===== config.mk =====
export PLATFORM = asap7
export DESIGN_NAME = buzz_tone_scheduler
export DESIGN_NICKNAME = d
export VERILOG_FILES = /design/src/rtl/buzz_pkg.sv /design/src/rtl/buzz_tone_divider.sv /design/src/rtl/buzz_tone_scheduler.sv
export SDC_FILE = /design/constraint.sdc
export NUM_CORES = 1
export LEC_CHECK = 0
export ABC_AREA = 1
export BUFFER_PORTS_ARGS = -buffer_cell BUFx2_ASAP7_75t_R
export CAP_MARGIN = 40
export CORE_UTILIZATION = 45
export CORNER = BC
export CTS_BUF_LIST = BUFx16f_ASAP7_75t_R
export DETAILED_ROUTE_END_ITERATION = 6
export GPL_ROUTABILITY_DRIVEN = 0
export SLEW_MARGIN = 30
export SYNTH_ARGS = -nofsm -noshare
export SYNTH_HDL_FRONTEND = slang
export SYNTH_SLANG_ARGS = --single-unit

===== constraint.sdc =====
# times in ps, capacitances in fF
create_clock -name clk_50MHz -period 580 [get_ports clk_50MHz]
set_input_delay 116 -clock clk_50MHz [delete_from_list [all_inputs] [get_ports clk_50MHz]]
set_output_delay 116 -clock clk_50MHz [all_outputs]
set_load 1 [all_outputs]

===== src/rtl/buzz_pkg.sv =====
// Shared types and constants for the buzzer tone scheduler: FSM states,
// tone index, melody ROM and default half-period table.
package buzz_pkg;

  typedef enum logic [1:0] {
    IDLE     = 2'd0,
    MANUAL   = 2'd1,
    SEQ_NOTE = 2'd2,
    SEQ_GAP  = 2'd3
  } state_t;

  typedef logic [1:0] tone_t;

  localparam int CTR_W = 26;

  localparam int unsigned HP0_DEF = 5220000;
  localparam int unsigned HP1_DEF = 10465000;
  localparam int unsigned HP2_DEF = 6592600;
  localparam int unsigned HP3_DEF = 8800000;

  localparam tone_t SEQ_ROM [8] = '{2'd0, 2'd1, 2'd2, 2'd3, 2'd3, 2'd2, 2'd1, 2'd0};

  // req[0] has highest priority
  function automatic tone_t lowest_req(input logic [3:0] r);
    tone_t t;
    casez (r)
      4'b???1: t = 2'd0;
      4'b??10: t = 2'd1;
      4'b?100: t = 2'd2;
      4'b1000: t = 2'd3;
      default: t = 2'd0;
    endcase
    return t;
  endfunction

endpackage


===== src/rtl/buzz_tone_divider.sv =====
// Shared square-wave divider: toggles buzz_out every HP[tone_sel]+1 cycles,
// restarted (counter and output cleared) whenever restart is high.
module buzz_tone_divider
  import buzz_pkg::*;
#(
  parameter int unsigned HP0 = HP0_DEF,
  parameter int unsigned HP1 = HP1_DEF,
  parameter int unsigned HP2 = HP2_DEF,
  parameter int unsigned HP3 = HP3_DEF
) (
  input  logic  clk_50MHz,
  input  logic  reset_button,
  input  logic  restart,
  input  tone_t tone_sel,
  output logic  buzz_out
);

  logic [CTR_W-1:0] ctr;
  logic [CTR_W-1:0] hp;

  always_comb begin
    case (tone_sel)
      2'd0:    hp = CTR_W'(HP0);
      2'd1:    hp = CTR_W'(HP1);
      2'd2:    hp = CTR_W'(HP2);
      default: hp = CTR_W'(HP3);
    endcase
  end

  always_ff @(posedge clk_50MHz or posedge reset_button) begin
    if (reset_button) begin
      ctr      <= '0;
      buzz_out <= 1'b0;
    end else if (restart) begin
      ctr      <= '0;
      buzz_out <= 1'b0;
    end else if (ctr == hp) begin
      ctr      <= '0;
      buzz_out <= ~buzz_out;
    end else begin
      ctr <= ctr + CTR_W'(1);
    end
  end

endmodule


===== src/rtl/buzz_tone_scheduler.sv =====
// Buzzer controller: arbitrates pushbutton tone requests against an 8-step
// melody sequencer and drives one shared square-wave divider.
module buzz_tone_scheduler
  import buzz_pkg::*;
#(
  parameter int unsigned TICK_DIV = 50000,
  parameter int unsigned NOTE_MS  = 250,
  parameter int unsigned GAP_MS   = 50,
  parameter int unsigned HP0      = HP0_DEF,
  parameter int unsigned HP1      = HP1_DEF,
  parameter int unsigned HP2      = HP2_DEF,
  parameter int unsigned HP3      = HP3_DEF
) (
  input  logic       clk_50MHz,
  input  logic       reset_button,
  input  logic [3:0] req,
  input  logic       seq_start,
  input  logic       seq_stop,
  output logic       buzz_out,
  output tone_t      tone_sel,
  output logic       active,
  output logic [2:0] seq_step,
  output logic       seq_done
);

  localparam int TICK_W  = $clog2(TICK_DIV + 1);
  localparam int DUR_MAX = (NOTE_MS > GAP_MS) ? NOTE_MS : GAP_MS;
  localparam int DUR_W   = $clog2(DUR_MAX + 1);
  localparam logic [TICK_W-1:0] TICK_LAST = TICK_W'(TICK_DIV - 1);
  localparam logic [DUR_W-1:0]  NOTE_LAST = DUR_W'(NOTE_MS - 1);
  localparam logic [DUR_W-1:0]  GAP_LAST  = DUR_W'(GAP_MS - 1);

  logic [3:0]        req_p0, req_p1;
  state_t            state;
  logic [TICK_W-1:0] tick_ctr;
  logic [DUR_W-1:0]  dur_ctr;
  logic              any_req, tick_last, note_end, gap_end, leave, restart;
  tone_t             winner;
  logic [2:0]        step_inc;

  assign any_req   = |req_p1;
  assign winner    = lowest_req(req_p1);
  assign tick_last = (tick_ctr == TICK_LAST);
  assign note_end  = (state == SEQ_NOTE) && tick_last && (dur_ctr == NOTE_LAST);
  assign gap_end   = (state == SEQ_GAP) && tick_last && (dur_ctr == GAP_LAST);
  assign step_inc  = seq_step + 3'd1;

  // leave is high exactly when the FSM will change state on this edge
  always_comb begin
    leave = 1'b0;
    case (state)
      IDLE:     leave = any_req || seq_start;
      MANUAL:   leave = !any_req;
      SEQ_NOTE: leave = any_req || seq_stop || note_end;
      SEQ_GAP:  leave = any_req || seq_stop || gap_end;
      default:  leave = 1'b0;
    endcase
  end

  assign restart = leave || (state == IDLE) || (state == SEQ_GAP) ||
                   ((state == MANUAL) && (winner != tone_sel));

  // Stage p0/p1: two-flop synchronizer for the asynchronous button requests
  always_ff @(posedge clk_50MHz or posedge reset_button) begin
    if (reset_button) begin
      req_p0 <= '0;
      req_p1 <= '0;
    end else begin
      req_p0 <= req;
      req_p1 <= req_p0;
    end
  end

  // Tick prescaler and duration counter, cleared on every state entry
  always_ff @(posedge clk_50MHz or posedge reset_button) begin
    if (reset_button) begin
      tick_ctr <= '0;
      dur_ctr  <= '0;
    end else if (leave) begin
      tick_ctr <= '0;
      dur_ctr  <= '0;
    end else if (tick_last) begin
      tick_ctr <= '0;
      dur_ctr  <= dur_ctr + DUR_W'(1);
    end else begin
      tick_ctr <= tick_ctr + TICK_W'(1);
    end
  end

  always_ff @(posedge clk_50MHz or posedge reset_button) begin
    if (reset_button) begin
      state    <= IDLE;
      tone_sel <= 2'd0;
      active   <= 1'b0;
      seq_step <= 3'd0;
      seq_done <= 1'b0;
    end else begin
      seq_done <= 1'b0;
      case (state)
        IDLE: begin
          if (any_req) begin
            state    <= MANUAL;
            tone_sel <= winner;
            active   <= 1'b1;
          end else if (seq_start) begin
            state    <= SEQ_NOTE;
            seq_step <= 3'd0;
            tone_sel <= SEQ_ROM[0];
            active   <= 1'b1;
          end
        end
        MANUAL: begin
          if (!any_req) begin
            state  <= IDLE;
            active <= 1'b0;
          end else begin
            tone_sel <= winner;
          end
        end
        SEQ_NOTE, SEQ_GAP: begin
          if (any_req) begin
            state    <= MANUAL;
            tone_sel <= winner;
            active   <= 1'b1;
            seq_step <= 3'd0;
          end else if (seq_stop) begin
            state    <= IDLE;
            active   <= 1'b0;
            seq_step <= 3'd0;
          end else if (note_end) begin
            state  <= SEQ_GAP;
            active <= 1'b0;
          end else if (gap_end) begin
            if (seq_step == 3'd7) begin
              state    <= IDLE;
              seq_step <= 3'd0;
              seq_done <= 1'b1;
            end else begin
              state    <= SEQ_NOTE;
              seq_step <= step_inc;
              tone_sel <= SEQ_ROM[step_inc];
              active   <= 1'b1;
            end
          end
        end
        default: state <= IDLE;
      endcase
    end
  end

  buzz_tone_divider #(
    .HP0(HP0),
    .HP1(HP1),
    .HP2(HP2),
    .HP3(HP3)
  ) u_divider (
    .clk_50MHz    (clk_50MHz),
    .reset_button (reset_button),
    .restart      (restart),
    .tone_sel     (tone_sel),
    .buzz_out     (buzz_out)
  );

endmodule


===== asap7_excerpts/config.mk =====
# From asap7/config.mk (excerpt)
# The design's config.mk overrides what is set with ?=.
export DONT_USE_CELLS          = *x1p*_ASAP7* *xp*_ASAP7*
export DONT_USE_CELLS          += SDF* ICG*
export IO_PLACER_H             ?= M4
export IO_PLACER_V             ?= M5
export MIN_ROUTING_LAYER       ?= M2
export MIN_CLK_ROUTING_LAYER   ?= M4
export MAX_ROUTING_LAYER       ?= M7

===== asap7_excerpts/tech.lef =====
# From asap7/lef/asap7_tech_1x_201209.lef (excerpt)
LAYER M2
  TYPE ROUTING ;
  DIRECTION HORIZONTAL ;
  WIDTH 0.018 ;
  PITCH 0.045 0.036 ;
END M2
LAYER M3
  TYPE ROUTING ;
  DIRECTION VERTICAL ;
  PITCH 0.036 ;
  WIDTH 0.018 ;
END M3
LAYER M4
  TYPE ROUTING ;
  DIRECTION HORIZONTAL ;
  PITCH 0.048 ;
  WIDTH 0.024 ;
END M4
LAYER M5
  TYPE ROUTING ;
  DIRECTION VERTICAL ;
  PITCH 0.048 ;
  WIDTH 0.024 ;
END M5
LAYER M6
  TYPE ROUTING ;
  DIRECTION HORIZONTAL ;
  PITCH 0.064 ;
  WIDTH 0.032 ;
END M6
LAYER M7
  TYPE ROUTING ;
  DIRECTION VERTICAL ;
  PITCH 0.064 ;
  WIDTH 0.032 ;
  TYPE ROUTING ;
  DIRECTION VERTICAL ;
END M7
# From asap7/lef/asap7sc7p5t_28_R_1x_220121a.lef (excerpt)
SITE asap7sc7p5t
  CLASS CORE ;
  SIZE 0.054 BY 0.270 ;
END asap7sc7p5t

===== asap7_excerpts/setRC.tcl =====
# From asap7/setRC.tcl (excerpt)
# kohm/um and fF/um, for estimates until the routed wires are extracted.
set_layer_rc -layer M2 -resistance 4.62311E-02 -capacitance 1.84542E-01
set_layer_rc -layer M3 -resistance 3.63251E-02 -capacitance 1.53955E-01
set_layer_rc -layer M4 -resistance 2.03083E-02 -capacitance 1.89434E-01
set_layer_rc -layer M5 -resistance 1.93005E-02 -capacitance 1.71593E-01
set_layer_rc -layer M6 -resistance 1.18619E-02 -capacitance 1.76146E-01
set_layer_rc -layer M7 -resistance 1.25311E-02 -capacitance 1.47030E-01
set_wire_rc -signal -resistance 3.23151E-02 -capacitance 1.73323E-01
set_wire_rc -clock -resistance 5.13971E-02 -capacitance 1.44549E-01

===== asap7_excerpts/cells.lib =====
/* Excerpt of the cell library that the flow read, with its values unchanged. Cells: for some kinds
   of gate, the type with the most total area after synthesis of the first run. Some cells of the
   worst setup path after layout of the first run are included. Delay tables are given for some arcs
   of that path, cut to the rows and columns near its slews and loads. Of an arc's conditions, only
   those that set its delay on the path are kept. Units and nominal conditions, the same in each
   file, are given once. Everything else is left out. */
/* asap7/lib/NLDM/asap7sc7p5t_INVBUF_RVT_FF_nldm_220122.lib.gz */
library (asap7sc7p5t_INVBUF_RVT_FF_nldm_211120) {
  delay_model : table_lookup;
  capacitive_load_unit (1,ff);
  leakage_power_unit : "1pW";
  time_unit : "1ps";
  voltage_unit : "1V";
  nom_temperature : 0;
  nom_voltage : 0.77;
  operating_conditions (PVT_0P77V_0C) {
    process : 1;
    temperature : 0;
    voltage : 0.77;
  }
  lu_table_template (delay_template_7x7_x1) {
    variable_1 : input_net_transition;
    variable_2 : total_output_net_capacitance;
  }
  cell (BUFx2_ASAP7_75t_R) {
    area : 0.0729;
    pin (Y) {
      direction : output;
      function : "A";
      timing () {
        related_pin : "A";
        timing_sense : positive_unate;
        timing_type : combinational;
        cell_fall (delay_template_7x7_x1) {
          index_1 ("5, 10");
          index_2 ("1.44, 2.88, 5.76");
          values ( \
            "13.3951, 15.6055, 19.421", \
            "15.033, 17.2451, 21.0313" \
          );
        }
      }
    }
    pin (A) {
      direction : input;
      capacitance : 0.577042;
    }
  }
  cell (INVx1_ASAP7_75t_R) {
    area : 0.04374;
    leakage_power () {
      value : 32.6162;
    }
    pin (Y) {
      direction : output;
      function : "!A";
      timing () {
        related_pin : "A";
        timing_sense : negative_unate;
        timing_type : combinational;
        cell_rise (delay_template_7x7_x1) {
          index_1 ("5, 10");
          index_2 ("1.44, 2.88, 5.76");
          values ( \
            "7.10554, 10.9386, 18.4988", \
            "8.77241, 12.5882, 20.1878" \
          );
        }
      }
    }
    pin (A) {
      direction : input;
      capacitance : 0.683716;
    }
  }
}
/* asap7/lib/NLDM/asap7sc7p5t_OA_RVT_FF_nldm_211120.lib.gz */
library (asap7sc7p5t_OA_RVT_FF_nldm_211120) {
  lu_table_template (delay_template_7x7_x1) {
    variable_1 : input_net_transition;
    variable_2 : total_output_net_capacitance;
  }
  cell (OAI21x1_ASAP7_75t_R) {
    area : 0.11664;
    pin (Y) {
      direction : output;
      function : "(!A1 * !A2) + (!B)";
      timing () {
        related_pin : "A2";
        timing_sense : negative_unate;
        timing_type : combinational;
        cell_rise (delay_template_7x7_x1) {
          index_1 ("5, 10, 20");
          index_2 ("11.52, 23.04");
          values ( \
            "35.1274, 64.3086", \
            "36.3768, 65.5727", \
            "38.8103, 68.0325" \
          );
        }
      }
      timing () {
        related_pin : "B";
        timing_sense : negative_unate;
        timing_type : combinational;
        when : "(!A1 * A2)";
        cell_fall (delay_template_7x7_x1) {
          index_1 ("20, 40");
          index_2 ("0.72, 1.44, 2.88");
          values ( \
            "9.66994, 11.7389, 15.2334", \
            "12.1052, 14.8063, 19.3571" \
          );
        }
      }
    }
    pin (A1) {
      direction : input;
      capacitance : 1.23921;
    }
    pin (A2) {
      direction : input;
      capacitance : 1.07892;
    }
    pin (B) {
      direction : input;
      capacitance : 1.37889;
    }
  }
}
/* asap7/lib/NLDM/asap7sc7p5t_SIMPLE_RVT_FF_nldm_211120.lib.gz */
library (asap7sc7p5t_SIMPLE_RVT_FF_nldm_250407) {
  lu_table_template (delay_template_7x7) {
    variable_1 : input_net_transition;
    variable_2 : total_output_net_capacitance;
  }
  cell (AND3x1_ASAP7_75t_R) {
    area : 0.08748;
    pin (Y) {
      direction : output;
      function : "(A * B * C)";
      timing () {
        related_pin : "C";
        timing_sense : positive_unate;
        timing_type : combinational;
        cell_rise (delay_template_7x7) {
          index_1 ("20, 40");
          index_2 ("5.76, 11.52");
          values ( \
            "34.0846, 49.3432", \
            "36.0842, 51.4143" \
          );
        }
      }
    }
    pin (A) {
      direction : input;
      capacitance : 0.653322;
    }
    pin (B) {
      direction : input;
      capacitance : 0.612447;
    }
    pin (C) {
      direction : input;
      capacitance : 0.645417;
    }
  }
  cell (NAND2x1_ASAP7_75t_R) {
    area : 0.08748;
    cell_leakage_power : 73.0228;
    leakage_power () {
      value : 73.0228;
    }
    pin (Y) {
      direction : output;
      function : "(!A) + (!B)";
    }
    pin (A) {
      direction : input;
      capacitance : 1.07898;
    }
    pin (B) {
      direction : input;
      capacitance : 1.08055;
    }
  }
  cell (NAND3x2_ASAP7_75t_R) {
    area : 0.2916;
    pin (Y) {
      direction : output;
      function : "(!A) + (!B) + (!C)";
      timing () {
        related_pin : "A";
        timing_sense : negative_unate;
        timing_type : combinational;
        cell_fall (delay_template_7x7) {
          index_1 ("80, 160");
          index_2 ("46.08, 92.16");
          values ( \
            "72.4032, 118.168", \
            "91.8298, 141.965" \
          );
        }
      }
    }
    pin (A) {
      direction : input;
      capacitance : 2.8911;
    }
    pin (B) {
      direction : input;
      capacitance : 2.82094;
    }
    pin (C) {
      direction : input;
      capacitance : 2.6173;
    }
  }
  cell (NOR2x1_ASAP7_75t_R) {
    area : 0.08748;
    cell_leakage_power : 45.8729;
    leakage_power () {
      value : 45.8729;
    }
    pin (Y) {
      direction : output;
      function : "(!A * !B)";
    }
    pin (A) {
      direction : input;
      capacitance : 1.08944;
    }
    pin (B) {
      direction : input;
      capacitance : 1.10419;
    }
  }
  cell (NOR2x2_ASAP7_75t_R) {
    area : 0.1458;
    pin (Y) {
      direction : output;
      function : "(!A * !B)";
      timing () {
        related_pin : "B";
        timing_sense : negative_unate;
        timing_type : combinational;
        cell_rise (delay_template_7x7) {
          index_1 ("40, 80, 160, 320");
          index_2 ("1.44, 2.88");
          values ( \
            "11.6423, 15.2468", \
            "14.76, 19.5049", \
            "18.9692, 25.131", \
            "24.5708, 32.5985" \
          );
        }
      }
    }
    pin (A) {
      direction : input;
      capacitance : 2.10831;
    }
    pin (B) {
      direction : input;
      capacitance : 2.22658;
    }
  }
  cell (XOR2x2_ASAP7_75t_R) {
    area : 0.16038;
    cell_leakage_power : 157.72;
    leakage_power () {
      value : 157.72;
    }
    pin (Y) {
      direction : output;
      function : "(A * !B) + (!A * B)";
    }
    pin (A) {
      direction : input;
      capacitance : 0.995826;
    }
    pin (B) {
      direction : input;
      capacitance : 1.08174;
    }
  }
}
/* asap7/lib/NLDM/asap7sc7p5t_SEQ_RVT_FF_nldm_220123.lib */
library (asap7sc7p5t_SEQ_RVT_FF_nldm_220123) {
  cell (DFFASRHQNx1_ASAP7_75t_R) {
    area : 0.37908;
    leakage_power () {
      value : 190.671;
    }
    pin (QN) {
      direction : output;
      function : "IQN";
    }
    pin (CLK) {
      direction : input;
      capacitance : 0.503152;
    }
    pin (D) {
      direction : input;
      capacitance : 0.623429;
    }
    pin (RESETN) {
      direction : input;
      capacitance : 0.802909;
    }
    pin (SETN) {
      direction : input;
      capacitance : 1.16446;
    }
    ff (IQN,IQNN) {
      clear : "!SETN";
      clocked_on : "CLK";
      next_state : "!D";
      preset : "!RESETN";
    }
  }
}

# Cells and area after synthesis of the first run, for the excerpt's cell types
# synth_cells_by_type
cell_type	n	area_um2
DFFASRHQNx1	68	25.777
NOR2x1	87	7.611
NAND2x1	74	6.474
XOR2x2	31	4.972
NOR2x2	24	3.499
INVx1	77	3.368
OAI21x1	27	3.149
AND3x1	24	2.100
NAND3x2	2	0.583
BUFx2	3	0.219
other types (25)	119	14.026
all cells	536	71.777

# Worst setup path after layout of the first run, arc by arc
# Loads are pin plus wire capacitance. Wire resistance can move a delay away from a plain table lookup.
# layout_launch
kind	input to register
input_arrival_ps	116.0
# layout_arcs
cell_type	pins	edges	wire_delay_in_ps	in_slew_ps	fanout	output_load_fF	cell_delay_ps	out_arrival_ps
BUFx2	A -> Y	fall -> fall	0.0	0.1	2	1.59	12.0	128.0
INVx1	A -> Y	fall -> rise	0.1	7.4	3	3.38	12.9	141.0
AND3x1	C -> Y	rise -> rise	0.2	22.7	5	5.77	34.1	175.3
OAI21x1	B -> Y	rise -> fall	0.6	39.4	1	1.14	13.6	189.4
OAI21x1	A2 -> Y	fall -> rise	0.1	16.0	19	22.45	62.7	252.2
NAND3x2	A -> Y	rise -> fall	4.0	142.4	22	50.85	89.1	345.3
NOR2x2	B -> Y	fall -> rise	10.0	152.9	1	0.80	15.9	371.2
# layout_capture
arrival_time_ps	371.3
required_time_ps	599.9
slack_ps	228.6

==> results.yml, run 1 <==
job:
  maxCapViolations: 0
run_status:
  outcome: "completed"
floorplanning:
  ios: 16
  dieHeight_um: 14.63
  core_um2: 156.3
  die_area_um2: 214.0
  initial_utilization_pct: 45.93
  num_rows: 46
  die_w_um: 14.63
critical_path:
  crit_required_ps: 600
  crit_arrival_ps: 371
  path_class: "in -> reg"
  critical_path.endpoint_type: "register"
  cp-start-kind: "input port"
  path_max_fanout: 22
sta:
  hold_viol_final: 0
  fin_tns_setup_ps: 0
  worstMarginPinSlew_ps: 182.1
  clock.fmax_mhz: 2846
  rsz0062_at_grt: "false"
  clock_skew_ps: 5.389
  slew_headroom_pct: 43.10
  period_minus_slack_ps: 351.4
  finalSetupViolCount: 0
  min_period_over_period_pct: 60.58
  slew_violations: 0
cts:
  cts.repair.resized: 0
  cts_buffers: 9
  cts_setup_buffers: 0
  clkSlewWorstSetupHoldPaths_ps: 9
  tritoncts: "built"
  clk_latency_ps: 40
  cts.hold.buffers_added: 0
  clockBufferDepth: 2
  clock-sinks: 68
  h-tree-depth: 3
  cts-root-buf: "BUFx16f"
synth:
  syn_inst: 536
  yosys-top-cells-area: "DFFASRHQNx1 36%, NOR2x1 11%, NAND2x1 9.0%"
  synth_ff_type: "DFFASRHQNx1"
  syn_area_um2: 71.78
  synth_warnings: 1
  ys_seq_area_share_pct: 35.91
  synth_cell_types: 35
  synth.most_common_cell: "NOR2x1"
  yosysTopAreaCell: "DFFASRHQNx1"
  synth-seq-cells: 68
  async_flop_share_pct: 100.0
  avgSynthCellArea_um2: 0.1339
  yosys-top-cells-count: "87 x NOR2x1, 77 x INVx1, 74 x NAND2x1"
  synth_top_area_share_pct: 35.91
place:
  port_buffers: 15
  hpwl_um: 919.4
grt:
  grt_usage_pct: 7.333
  grt_pass1_wl_mm: 2.007
  grt_pass1_vias: 4274
  grt_start_max_net_pins: 25
  grt_overflow: 0
worst_hold_path:
  hp-class: "reg -> reg"
finish:
  fin_nets: 628
  multiInputGateArea_um2: 40.75
  diodes: 0
  final.fill_count: 814
  seq_area_um2: 25.78
  syn_to_final_growth_pct: 13.00
  drive_gt1_share_pct: 21.12
  fin_util_pct: 51.90
route:
  m4_length_um: 47
  dr_total_vias: 4398
  dr.pass1.iters: 2
  wl_per_cell_um: 1.658
  top_layer: "M5"
  wl_mm: 1.189
  dr_wl_m3_um: 617
  via_per_inst: 6.134
  drtIter0Drc: 68
  postRouteAntennaNets: 0
  drc: 0
  wl_m2_um: 500
power:
  leakage_nw: 40.34
  ir_drop_v: 0.002349
  power_density_nw_per_um2: 6599
==> final timing paths <==
check / start / endpoint / cells past startpoint / slack (ps)
setup / recovery: seq_stop / u_divider.ctr[16]$_DFF_PP0_ / 7 / 229
setup reg to reg: state[1]$_DFFE_PP0P_ / u_divider.ctr[16]$_DFF_PP0_ / 8 / 236
min in group asynchronous: reset_button / u_divider.ctr[11]$_DFF_PP0_ / 2 / 93
hold / removal: req_p0[1]$_DFF_PP0_ / req_p1[1]$_DFF_PP0_ / 1 / 31
max in group asynchronous: reset_button / state[0]$_DFFE_PP0P_ / 4 / 404
hold reg to reg: req_p0[1]$_DFF_PP0_ / req_p1[1]$_DFF_PP0_ / 1 / 31
==> layout by cell type (no fill, tap or decap) <==
cell type    instances
BUFx2               15
OR5x1                1
NAND3x1             15
DFFASRHQNx1         68
OR4x1                6
INVx2                7
OA21x2               5
AO21x1              14
NOR2x1              87
OAI22x1              1
NAND2x2              4
NOR3x1               7
AOI211x1             2
NOR2x2              24
INVx3                3
BUFx16f             11
OR3x1                2
AOI21x1             18
AND2x2              19
AND4x1               2
TIEHIx1             68
AND5x1               1
XNOR2x2              5
INVx4                4
INVx1               76
AND2x4               1
NAND3x2              2
NAND2x1             74
OR2x2                1
AND3x1              24
OAI21x1             27
XOR2x2              31
==> worst max-delay path: stages <==
cell	delay, ps
BUFx2	12
INVx1	13
AND3x1	34
OAI21x1	14
OAI21x1	63
NAND3x2	89
NOR2x2	16
==> kinds of logic after synthesis <==
logic type,count (synthesis),synth area share [%]
and+or+nand+nor,270,38.31
AOI/OAI and AO/OA,67,10.42
DFF,68,35.91
xor gates and xnor gates,36,8.044
other,1,0.06094
buffers and inverters,94,7.252
==> routing by layer <==
metal	track usage, %	vias to the layer above
M1	-	1756
M2	16.60	2494
M3	15.40	127
M4	1.377	21
M5	2.269	0
M6	0	0
M7	0	-
==> registers in the layout, summed over array words and instances (netlist names) <==
signal              count
seq_step                3
seq_done                1
active                  1
req_p1                  4
state                   2
tone_sel                2
dur_ctr                 8
u_divider.ctr          26
req_p0                  4
tick_ctr               16
u_divider.buzz_out      1
==> stage by stage <==
stage | area, um2 | total power, mW | instances | hold WS (ps) | setup slack (ps)
floorplan | 74.71 | 0.2993 | 603 | 30.83 | 298.5
global placement | 77.06 | 0.3021 | 699 | 31.04 | 199.2
detailed placement | 77.70 | 0.3048 | 701 | 31.48 | 195.2
CTS | 81.11 | 0.5392 | 717 | 31.28 | 232.8
global route | 81.11 | 0.5541 | 717 | 31.12 | 219.3
finish | 81.11 | 0.5352 | 717 | 31.22 | 228.6
==> power breakdown <==
group          switching, mW  internal (mW)
sequential            0.0188          0.131
combinational          0.103         0.0494
clock                 0.0869          0.146
total                  0.209          0.326
==> area by class of cell <==
| class | instances | area share [%] |
|---|---|---|
| Sequential cell | 68 | 31.78 |
| Inverter | 83 | 4.656 |
| Timing Repair Buffer | 17 | 2.139 |
| Tap cell | 92 | 3.308 |
| Multi-Input combinational cell | 373 | 50.24 |
| Clock inverter | 7 | 0.6471 |
| Clock buffer | 9 | 3.559 |
| Tie cell | 68 | 3.667 |
No activity file was read; power rests on OpenSTA's default activity.
==> inputs of run 2 (changes only) <==
ABC_AREA = 0   (was 1)
clock period = 330 ps   (was 580 ps; I/O delays follow)
==> run 2 against run 1 <==
Count of clock-buffer cells in the layout did not move. Register-to-register slack got worse by 190 ps. Synthesized cell count fell by 24%. Sequential power rose by 68%. Routed wire length fell by 12%. Core utilization rose by 1.8 points. Sequential share of layout area rose by 6.4 points. Synthesized area fell by 18%. Clock power rose by 75%. Clock skew rose by 0.28 ps.
==> results.yml, run 2 <==
floorplanning:
  num_rows: 41
  core_um2: 125.5
  initial_utilization_pct: 46.71
  die_w_um: 13.42
  die_area_um2: 180.0
  dieHeight_um: 13.42
  ios: 16
critical_path:
  crit_arrival_ps: 306
  critical_path.endpoint_type: "register"
  path_max_fanout: 8
  path_class: "reg -> reg"
  crit_required_ps: 352
  cp-start-kind: "register"
synth:
  yosys-top-cells-area: "DFFASRHQNx1 44%, NAND2x1 6.1%, AND3x1 5.2%"
  synth_ff_type: "DFFASRHQNx1"
  synth.most_common_cell: "DFFASRHQNx1"
  synth_warnings: 1
  synth_cell_types: 37
  synth-seq-cells: 68
  syn_inst: 407
  syn_area_um2: 58.64
  async_flop_share_pct: 100.0
  avgSynthCellArea_um2: 0.1441
  yosysTopAreaCell: "DFFASRHQNx1"
  synth_top_area_share_pct: 43.96
  ys_seq_area_share_pct: 43.96
  yosys-top-cells-count: "68 x DFFASRHQNx1, 41 x NAND2x1, 37 x INVx1"
sta:
  rsz0062_at_grt: "false"
  clock_skew_ps: 5.672
  worstMarginPinSlew_ps: 120.5
  finalSetupViolCount: 0
  hold_viol_final: 0
  min_period_over_period_pct: 86.18
  slew_headroom_pct: 62.36
  slew_violations: 0
  setup_ws_ps: 45.61
  fin_tns_setup_ps: 0
  period_minus_slack_ps: 284.4
  clock.fmax_mhz: 3516
power:
  seqPwrFrac_pct: 29.9
  ir_drop_v: 0.004096
  leakage_nw: 33.15
  comb_power_share_pct: 21.4
  internal_power_uw: 557.4
  p_clk_share_pct: 48.6
  switching_power_uw: 278.7
  netSwitchingFraction_pct: 33.33
  power_density_nw_per_um2: 12390
route:
  via_per_inst: 6.899
  dr_total_vias: 3967
  dr.pass1.iters: 4
  wl_mm: 1.044
  drtIter0Drc: 68
  wl_per_cell_um: 1.816
  drc: 0
  postRouteAntennaNets: 0
place:
  placed_cells: 559
  hpwl_um: 756.2
  post-place-ws_ps: 51.10
  port_buffers: 15
finish:
  final.fill_count: 653
  fin_nets: 496
  largest-register: "u_divider.ctr"
  drive_gt1_share_pct: 26.37
  final_cells: 575
  largest_register_ffs: 26
  reg_top3: "u_divider.ctr (26), tick_ctr (16), dur_ctr (8)"
  diodes: 0
  syn_to_final_growth_pct: 15.04
  layout_common_cells: "68 x DFFASRHQNx1, 68 x TIEHIx1, 41 x NAND2x1, 36 x INVx1, 35 x AND3x1"
grt:
  grt_pass1_wl_mm: 1.695
  grt_pass1_vias: 3481
  grt_overflow: 0
  grt_start_max_net_pins: 38
  grt_usage_pct: 7.359
cts:
  clock-sinks: 68
  h-tree-depth: 3
  clkSlewWorstSetupHoldPaths_ps: 9
  cts_buffers: 9
  cts.hold.buffers_added: 0
  cts_setup_buffers: 0
  cts-root-buf: "BUFx16f"
  clockBufferDepth: 2
  clk_latency_ps: 39
  tritoncts: "built"
  cts.repair.resized: 0
worst_hold_path:
  hp-class: "in -> reg"
run_status:
  outcome: "completed"
job:
  maxCapViolations: 0
-- run 2: cell types whose count changed after synthesis, sizes merged, moves of 7 or more --
cell,before,now
AND3,24,49
OR4,6,18
NAND2,78,41
NAND3,17,2
AOI21,18,2
BUF,11,20
OR2,1,14
INV,83,37
XOR2,31,9
OR5,1,10
NOR2,111,8
OR3,2,27
OAI21,27,18
OA21,5,12
-- run 2: through the flow --
step,instance area [um2],hold WS (ps),power (mW),util [%]
2_1_floorplan,61.57,30.83,0.4247,-
3_3_place_gp,64.06,31.13,0.4322,51.03
3_5_place_dp,64.06,31.40,0.4334,51.03
4_1_cts,67.46,25.51,0.8404,53.74
5_1_grt,67.46,24.80,0.8624,53.74
6_report,67.46,26.49,0.8362,53.74
-- run 2: worst max-delay path: stages, from the launching register on --
cell and delay (ps):
DFFASRHQNx1 57, OR5x1 45, OR4x1 46, OR3x1 38
OR5x1 40, XOR2x2 26, AND2x2 14
-- run 2: power by group through the flow --
stage / sequential [mW] / combinational (mW) / clock [mW]
finish: 0.250 / 0.179 / 0.407
detailed placement: 0.254 / 0.180 / 0
CTS: 0.250 / 0.180 / 0.410
floorplan: 0.245 / 0.179 / 0
global placement: 0.253 / 0.179 / 0
global route: 0.252 / 0.189 / 0.421
-- run 2: per-layer routing --
layer	vias to the layer above	wire [um]	global-route usage, %
M3	172	506	13.97
M5	2	18	2.143
M7	-	0	0
M4	19	70	2.140
M1	1517	-	-
M6	0	0	0
M2	2257	449	18.01
-- run 2: cell type report --
type,count,area (um2),share of cell area [%]
well taps,82,2.391,3.544
inverters,37,1.633,2.421
tie cells,68,2.974,4.409
clock inverters,7,0.5103,0.7564
clock buffers,9,2.887,4.279
repair buffers,23,1.852,2.745
multi-input cells,281,29.44,43.64
flip-flops and latches,68,25.78,38.21
-- run 2: path summary, 6_finish.rpt --
path	depth (start not counted)	end	slack, ps	from
setup / recovery	6	u_divider.ctr[25]$_DFF_PP0_	46	u_divider.ctr[0]$_DFF_PP0_
hold / removal	1	req_p0[0]$_DFF_PP0_	26	req[0]
setup reg to reg	6	u_divider.ctr[25]$_DFF_PP0_	46	u_divider.ctr[0]$_DFF_PP0_
hold reg to reg	1	req_p1[3]$_DFF_PP0_	30	req_p0[3]$_DFF_PP0_
max in group asynchronous	3	u_divider.buzz_out$_DFFE_PP0P_	202	reset_button
min in group asynchronous	2	dur_ctr[3]$_DFFE_PP0P_	56	reset_button
-- run 2: cells by family (layout without fill, tap and decap cells) --
kind of cell	after synthesis	after routing	synth area share, %
simple gates	200	200	32.35
fa+ha+maj	1	1	0.2238
xor+xnor	17	17	4.649
other cells	1	68	0.07459
flops	68	68	43.96
buf+inv	57	76	5.768
compound gates	63	63	12.98
==> inputs of run 3 (changes only) <==
==> constraint.sdc (replaced) <==
# times in ps, capacitances in fF
create_clock -name clk_50MHz -period 330 [get_ports clk_50MHz]
set_input_delay 16.5 -clock clk_50MHz [delete_from_list [all_inputs] [get_ports clk_50MHz]]
set_output_delay 16.5 -clock clk_50MHz [all_outputs]
set_load 1 [all_outputs]
==> run 3 against run 2 <==
Clock power fell by 2%. Critical path depth unchanged. Sequential power about the same. Via count grew 0.71%. Global-route usage grew 0.41 points. Core utilization up 0.98 points. Non-clock buffer count rose by 12. First-iteration DRC count grew 38%. Die area is the same. Sequential share of layout area is 0.68 points lower. Largest power group unchanged. Setup slack improved by 1.1 ps. Flip-flop and latch count stayed put.
==> results.yml, run 3 (synthesis gave the netlist of run 2 again) <==
cts:
  clk_latency_ps: 38
  clock-sinks: 68
  cts.repair.resized: 0
  clkSlewWorstSetupHoldPaths_ps: 8
  cts_buffers: 9
  clockBufferDepth: 2
  cts.hold.buffers_added: 10
  cts_setup_buffers: 0
  cts-root-buf: "BUFx16f"
  h-tree-depth: 3
  tritoncts: "built"
grt:
  grt_pass1_vias: 3667
  grt_start_max_net_pins: 27
  grt_pass1_wl_mm: 1.795
  grt_usage_pct: 7.768
  grt_overflow: 0
floorplanning:
  core_um2: 125.5
  num_rows: 41
  die_area_um2: 180.0
  die_w_um: 13.42
  initial_utilization_pct: 46.71
  dieHeight_um: 13.42
  ios: 16
place:
  port_buffers: 15
  placed_cells: 560
  hpwl_um: 787.4
sta:
  finalSetupViolCount: 0
  clock_skew_ps: 3.766
  rsz0062_at_grt: "false"
  period_minus_slack_ps: 283.3
  clock.fmax_mhz: 3530
  worstMarginPinSlew_ps: 75.45
  fin_tns_setup_ps: 0
  slew_headroom_pct: 76.42
  hold_viol_final: 0
  min_period_over_period_pct: 85.86
  slew_violations: 0
  whs_ps: 1.923
finish:
  final_cells: 587
  layout_common_cells: "68 x DFFASRHQNx1, 68 x TIEHIx1, 41 x NAND2x1, 37 x INVx1, 35 x AND3x1"
  syn_to_final_growth_pct: 17.13
  largest_register_ffs: 26
  fin_nets: 508
  largest-register: "u_divider.ctr"
  drive_gt1_share_pct: 27.92
  diodes: 0
  fin_util_pct: 54.72
  reg_top3: "u_divider.ctr (26), tick_ctr (16), dur_ctr (8)"
critical_path:
  crit_slowest_cell: "DFFASRHQNx1"
  critPathTopFamily: "simple AND/OR/NAND/NOR gates"
  critical_path.endpoint_type: "register"
  cp_common_cell: "OR5x1"
  worst-path-buf-inv: 0
  crit_chain: "OR5x1 > OR4x1 > OR3x1 > OR5x1 > XOR2x2 > AND2x2"
  path_max_fanout: 8
  crit_required_ps: 353
  path_class: "reg -> reg"
  cp-start-kind: "register"
  cpPeakStageDelay_ps: 57
  crit_arrival_ps: 306
power:
  power_density_nw_per_um2: 12160
  ir_drop_v: 0.003786
  leakage_nw: 34.00
  design_power_total_uw: 835.2
worst_hold_path:
  hp-class: "in -> reg"
route:
  wl_per_cell_um: 1.836
  dr.pass1.iters: 4
  dr_total_vias: 3995
  drc: 0
  drtIter0Drc: 94
  wl_mm: 1.078
  postRouteAntennaNets: 0
  via_per_inst: 6.806
job:
  maxCapViolations: 0
run_status:
  outcome: "completed"
## run 3: tightest hold or removal path: cells and delay by family
kind | cells | cell delay (ps)
buf+inv | 1 | 13
compound gates | 2 | 22
## run 3: per-layer routing
| metal | vias up | wire length [um] | track usage, % |
|---|---|---|---|
| M6 | 0 | 0 | 0 |
| M3 | 180 | 526 | 14.98 |
| M5 | 0 | 18 | 1.933 |
| M1 | 1541 | - | - |
| M7 | - | 0 | 0 |
| M2 | 2255 | 451 | 18.79 |
| M4 | 19 | 82 | 2.519 |
## run 3: final cells by class
type,count,area (um2)
clock buffer,9,2.887
clock inverter,7,0.4374
fill,658,56.85
inverter,37,1.633
multi-input combinational,281,29.44
sequential,68,25.78
tap,82,2.391
tie,68,2.974
timing repair buffer,35,3.149
## run 3: path summary, 6_finish.rpt
path                                             from                     endpoint  cells after the start  slack [ps]
setup / recovery           u_divider.ctr[0]$_DFF_PP0_  u_divider.ctr[25]$_DFF_PP0_                      6          47
hold / removal                               seq_stop         state[0]$_DFFE_PP0P_                      3           2
setup reg to reg           u_divider.ctr[0]$_DFF_PP0_  u_divider.ctr[25]$_DFF_PP0_                      6          47
hold reg to reg                   req_p0[0]$_DFF_PP0_          req_p1[0]$_DFF_PP0_                      1          32
max in group asynchronous                reset_button  u_divider.ctr[10]$_DFF_PP0_                      4         269
min in group asynchronous                reset_button       dur_ctr[6]$_DFFE_PP0P_                      3           5
## run 3: power by group
part	total [mW]	switching [mW]	leakage, nW	internal (mW)
logic	0.187	0.103	23.8	0.0842
clock network	0.399	0.144	3.20	0.254
registers	0.249	0.0279	7.04	0.222
total	0.835	0.275	34.0	0.560
## run 3: stage by stage
step                setup slack, ps  cell area (um2)
floorplan                     61.25            61.57
global placement              53.54            63.92
detailed placement            50.82            64.56
CTS                           47.50            68.61
global route                  40.26            68.69
finish                        46.67            68.69
